--- src/rtl/spec_free_list.sv ---
// rtl/spec_free_list.sv - speculative physical-tag free list for rename
// Pops up to 4 tags per cycle, takes back up to 4 released tags, and rewinds to the commit head on recovery.
module spec_free_list #(
  parameter int SIZE_PHYSICAL      = 96,
  parameter int SIZE_PHYSICAL_LOG  = 7,
  parameter int SIZE_RMT           = 32,
  parameter int SIZE_FREE_LIST     = 64,
  parameter int SIZE_FREE_LIST_LOG = 6
) (
  input  logic                          clk,
  input  logic                          reset,
  input  logic [2:0]                    renameReq_i,
  output logic [SIZE_PHYSICAL_LOG-1:0]  freeReg0_o,
  output logic [SIZE_PHYSICAL_LOG-1:0]  freeReg1_o,
  output logic [SIZE_PHYSICAL_LOG-1:0]  freeReg2_o,
  output logic [SIZE_PHYSICAL_LOG-1:0]  freeReg3_o,
  output logic                          freeListEmpty_o,
  output logic [SIZE_FREE_LIST_LOG:0]   freeCount_o,
  input  logic                          releasedValid0_i,
  input  logic                          releasedValid1_i,
  input  logic                          releasedValid2_i,
  input  logic                          releasedValid3_i,
  input  logic [SIZE_PHYSICAL_LOG-1:0]  releasedPhyMap0_i,
  input  logic [SIZE_PHYSICAL_LOG-1:0]  releasedPhyMap1_i,
  input  logic [SIZE_PHYSICAL_LOG-1:0]  releasedPhyMap2_i,
  input  logic [SIZE_PHYSICAL_LOG-1:0]  releasedPhyMap3_i,
  input  logic                          recoverFlag_i
);

  localparam int PW = SIZE_FREE_LIST_LOG;
  localparam int TW = SIZE_PHYSICAL_LOG;
  localparam logic [PW:0] LIST_SIZE = (PW+1)'(SIZE_FREE_LIST);
  localparam logic [PW:0] POP_WIDTH = (PW+1)'(4);

  logic [TW-1:0] freeList [SIZE_FREE_LIST];
  logic [PW-1:0] headPtr;
  logic [PW-1:0] commitHeadPtr;
  logic [PW-1:0] tailPtr;
  logic [PW:0]   count;

  logic [3:0]    relValid;
  logic [TW-1:0] relTag [4];
  logic [2:0]    slotOffset [4];
  logic [2:0]    pushCnt;
  logic [2:0]    popCnt;

  // Modulo add on list pointers; the list depth need not be a power of two.
  function automatic logic [PW-1:0] ptrAdd(input logic [PW-1:0] ptr, input logic [2:0] inc);
    logic [PW:0] sum;
    sum = {1'b0, ptr} + {{(PW-2){1'b0}}, inc};
    if (sum >= LIST_SIZE) begin
      sum = sum - LIST_SIZE;
    end
    return sum[PW-1:0];
  endfunction

  assign relValid  = {releasedValid3_i, releasedValid2_i, releasedValid1_i, releasedValid0_i};
  assign relTag[0] = releasedPhyMap0_i;
  assign relTag[1] = releasedPhyMap1_i;
  assign relTag[2] = releasedPhyMap2_i;
  assign relTag[3] = releasedPhyMap3_i;

  // Each valid release lands at tailPtr plus the number of older valid slots.
  always_comb begin
    logic [2:0] acc;
    acc = 3'd0;
    for (int k = 0; k < 4; k++) begin
      slotOffset[k] = acc;
      acc = acc + {2'b00, relValid[k]};
    end
    pushCnt = acc;
  end

  assign freeListEmpty_o = (count < POP_WIDTH);
  assign freeCount_o     = count;
  assign popCnt          = (freeListEmpty_o || recoverFlag_i) ? 3'd0 : renameReq_i;

  assign freeReg0_o = freeList[headPtr];
  assign freeReg1_o = freeList[ptrAdd(headPtr, 3'd1)];
  assign freeReg2_o = freeList[ptrAdd(headPtr, 3'd2)];
  assign freeReg3_o = freeList[ptrAdd(headPtr, 3'd3)];

  always_ff @(posedge clk or posedge reset) begin
    if (reset) begin
      for (int i = 0; i < SIZE_FREE_LIST; i++) begin
        freeList[i] <= TW'((SIZE_RMT + i) % SIZE_PHYSICAL);
      end
      headPtr       <= '0;
      commitHeadPtr <= '0;
      tailPtr       <= '0;
      count         <= LIST_SIZE;
    end else begin
      for (int k = 0; k < 4; k++) begin
        if (relValid[k]) begin
          freeList[ptrAdd(tailPtr, slotOffset[k])] <= relTag[k];
        end
      end
      tailPtr       <= ptrAdd(tailPtr, pushCnt);
      // Every release retires one instruction that popped exactly one tag.
      commitHeadPtr <= ptrAdd(commitHeadPtr, pushCnt);
      if (recoverFlag_i) begin
        headPtr <= ptrAdd(commitHeadPtr, pushCnt);
        count   <= LIST_SIZE;
      end else begin
        headPtr <= ptrAdd(headPtr, popCnt);
        count   <= count + {{(PW-2){1'b0}}, pushCnt} - {{(PW-2){1'b0}}, popCnt};
      end
    end
  end

endmodule

--- config.mk ---
export PLATFORM = ihp-sg13g2
export DESIGN_NAME = spec_free_list
export DESIGN_NICKNAME = d
export VERILOG_FILES = /design/src/rtl/spec_free_list.sv
export SDC_FILE = /design/constraint.sdc
export NUM_CORES = 2
export LEC_CHECK = 0
export ABC_AREA = 1
export BUFFER_PORTS_ARGS = -buffer_cell sg13g2_buf_2
export CORE_MARGIN = 20
export CORE_UTILIZATION = 65
export CTS_CLUSTER_DIAMETER = 40
export DETAILED_ROUTE_END_ITERATION = 6
export PLACE_DENSITY_LB_ADDON = 0.2
export SLEW_MARGIN = 20
export SYNTH_ARGS = -nofsm -noshare
export SYNTH_HDL_FRONTEND = slang
export SYNTH_SLANG_ARGS = --single-unit
--- constraint.sdc ---
create_clock -name clk -period 23.5 [get_ports clk]
set_input_delay 4.7 -clock clk [delete_from_list [all_inputs] [get_ports clk]]
set_output_delay 4.7 -clock clk [all_outputs]
set_load 0.01 [all_outputs]
==> out/metrics.csv <==
stage;metric;value;unit
run_status;status;complete, but fails checks;
run_status;violated checks;fanout limit;
worst_setup_path;Critical Path AT;3.83;ns
sta;Layout Skew;0.00769;ns
yosys;#FFs+latches synth;473;
yosys;register area share after synthesis;0.289;
floorplanning;Initial Util;0.658;
worst_setup_path;slowest CP cell;nor2_1;
power;Cell Pwr Density;71.7;nW/um^2
global_routing;all-layer global routing usage;0.246;
worst_setup_path;Cell Chain, Critical Path;inv_1 > nor2_1 > inv_1 > nand3_1 > nand2_1 > inv_1 > buf_1 > buf_1 > buf_1 > nand2_1 > a22oi_1 > nand2_1 > nand3_1 > nand2_1 > nand2_1 > o21ai_1 > buf_2;
hold_path;Worst Min Path Start;commitHeadPtr[5]$_DFF_PP0_;
floorplanning;Rows;92;
finish;area grow syn2layout;7.87;%
yosys;Compound-Gate Fraction of Synth Area;0.254;
worst_setup_path;Worst setup SP type;register;
power;Pleak;2730;nW
flow_run;max cap viols;0;
floorplanning;Tap Count;0;
drt;Vias;57600;
global_routing;GR Overflow Total;0;
sta;Fin. Hold Viols;0;
floorplanning;Placeable Area;122000;um^2
worst_setup_path;Crit. Startpoint;headPtr[1]$_DFF_PP0_;
worst_setup_path;Buffers & Inverters on Critical Path;7;
worst_setup_path;FF-to-FF setup slack;20.01;ns
power;Sequential Power Share;0.289;
sta;Worst Max-Slew Pin Slew;1.99;ns
worst_setup_path;reg-to-reg startpoint;tailPtr[1]$_DFF_PP0_;
finish;nets;7170;
finish;leading cell types in the layout, fill and taps excluded;1138 x nand2_1, 907 x nor2_1, 750 x o21ai_1, 720 x buf_1, 646 x inv_1;
drt;DR pass1 iterations;6;
yosys;Synth area leader;dfrbpq_1;
cts;clk buf depth;3;
finish;Ant. Diodes;0;
sta;final setup fails;0;
drt;drt via density;7.98;
cts;CTS clk-pin slew, worst paths;0.02;ns
yosys;Syn Nets;7005;
sta;Tcrit/Tclk final;0.363;
cts;Root Buffer Master;buf_16;
yosys;Netlist cell types;37;
drt;DR iter-0 viols;8961;
cts;Post-CTS Resized;0;
drt;Total Wirelength;303;mm
cts;Clk Latency, worst-skew pair;0.36;ns
global_routing;vias in the first global route;50700;
sta;minimum clock period;8.53;ns
cts;Post-CTS Setup Inserts;0;
sta;RSZ-0062 raised after global routing;false;
yosys;Synth area leaders;dfrbpq_1 29%, nand2_1 10%, o21ai_1 8.5%;
sta;WHS;0.296;ns
global_routing;global-route wire length before repair;418;mm
yosys;synth warn;1;
power;Clock power frac;0.217;
floorplanning;Die Span Y;391;um
drt;DR WL/cell;42.0;um
sta;fmax;117;MHz
yosys;Synth Flop Type;dfrbpq_1;
sta;max-fanout violation count;1;
worst_setup_path;most used cell, CP;nand2_1;
power;Net Sw Frac;0.443;
drt;post-route ant nets;0;
cts;CTS tree;built;
placed_design;Detailed Place HPWL;238;mm
cts;CTS sink cnt;473;
placed_design;RePlAce Congestion;0.713;
power;Sw Pwr;0.00275;W
global_routing;antenna violations before repair;0;
drt;DRC violations left;0;
yosys;xor/xnor cell area share of the yosys netlist;0.00705;
sta;setup TNS;0;ns
floorplanning;io pins;74;
yosys;Syn Area/Cell;11.5;um^2
floorplanning;Die X-Extent;391;um
yosys;multiplexer share of the synthesized area;0.00316;
worst_setup_path;kind of critical path;register to output pin;
cts;Num CTS Buffers;116;
sta;Max transition margin;0.205;
cts;hold buffers post-CTS;0;
power;Comb power frac;0.494;
yosys;Simple-Gate Fraction of Synth Area;0.305;
finish;commonest non-fill, non-tap cell in the layout;nand2_1;
power;Int Power;0.00345;W
worst_setup_path;Worst Setup End Kind;output pin;
sta;Pins Over Slew Limit;0;
finish;share of cells above drive strength 1;0.0650;
yosys;post-synthesis cell count;6967;
floorplanning;die area;153000;um^2
yosys;largest family of logic cells by synthesized area;simple AND/OR/NAND/NOR gates;
global_routing;largest net degree at the start of global routing;17;
yosys;Synth top area share;0.289;
placed_design;port bufs;73;
hold_path;min-delay worst type;register to register;
worst_setup_path;Critical Path RT;18.80;ns
worst_setup_path;crit-path leading delay family;buffers and inverters;
worst_setup_path;worst-path fanout max;8;
cts;H-tree depth;4;
worst_setup_path;critical path's largest stage delay;0.41;ns
yosys;Cell Area, Synth;80300;um^2
power;peak supply drop;3180;uV
-- worst reg2reg max path, stage delays in order, from the launching register on --
cell      delay (ns)
dfrbpq_1        0.23
buf_1           0.17
nand2_2         0.08
nor2_2          0.09
inv_2           0.16
nand2_1         0.09
nor2_1          1.08
nand2_1         0.51
inv_1           0.24
nor3_2          0.09
nand2_1         0.23
nand4_1         0.31
o21ai_1         0.08
-- final timing paths --
check / cells after the start / endpoint
max: 17 / freeReg1_o[3]
min: 1 / commitHeadPtr[5]$_DFF_PP0_
max reg2reg: 12 / freeList[303]$_DFF_PP1_
min reg2reg: 1 / commitHeadPtr[5]$_DFF_PP0_
max in group asynchronous: 11 / freeList[11]$_DFF_PP1_
min in group asynchronous: 2 / freeCount_o[6]$_DFF_PP1_
-- per-stage QoR --
stage / total power [W] / instance area, um^2 / cells / utilization / setup WS, ns
2_1_floorplan: 0.00359 / 80300 / 6967 / - / 10.65
3_3_place_gp: 0.00460 / 79200 / 7014 / 0.649 / 15.73
3_5_place_dp: 0.00465 / 79200 / 7014 / 0.649 / 15.64
4_1_cts: 0.00600 / 86600 / 7215 / 0.710 / 15.29
5_1_grt: 0.00635 / 86600 / 7215 / 0.710 / 14.91
6_report: 0.00621 / 86600 / 7215 / 0.710 / 14.97
-- kinds of logic (layout without fill, tap and decap cells) --
| logic type | Yosys count | count (layout) |
|---|---|---|
| buffers and inverters | 1483 | 1731 |
| muxes | 14 | 14 |
| xor gates and xnor gates | 39 | 39 |
| and+or+nand+nor | 3055 | 3055 |
| DFF | 473 | 473 |
| AOI/OAI and AO/OA | 1903 | 1903 |
-- power groups by stage --
stage,Sequential (W),Clock [W],Combinational [W]
floorplan,0.00174,0,0.00185
global placement,0.00178,0,0.00282
detailed placement,0.00179,0,0.00286
CTS,0.00178,0.00133,0.00289
global route,0.00181,0.00137,0.00317
finish,0.00179,0.00134,0.00307
-- per-layer routing --
metal | track usage | routed length, um | part of all wire
Metal5 | 0.0346 | 18000 | 0.059
Metal2 | 0.490 | 95700 | 0.32
Metal3 | 0.388 | 127000 | 0.42
Metal4 | 0.0850 | 62200 | 0.21
-- area by class of cell --
type / count / area (um^2)
Fill cell: 6064 / 35400
Sequential cell: 473 / 23200
Multi-Input combinational cell: 5011 / 45700
Inverter: 737 / 4430
Clock buffer: 169 / 7170
Clock inverter: 32 / 234
Timing Repair Buffer: 793 / 5890
-- cells in the mapped netlist, types with 34 or more instances --
cell type,n
nand2b_1,104
inv_4,42
buf_2,191
nand2_2,49
a22oi_1,326
and2_1,42
inv_2,57
nor2b_1,56
inv_1,631
buf_1,434
nand4_1,62
nand2_1,1138
a221oi_1,456
buf_4,87
dfrbpq_1,473
nor2_2,34
nand3_1,565
a21oi_1,356
nor3_1,42
nor2_1,907
o21ai_1,750
-- sequential cells by signal (all words and copies together), names as in the netlist --
signal	cells
headPtr	6
tailPtr	6
freeCount_o	7
commitHeadPtr	6
freeList	448
Power figures use the tool's default switching activity.
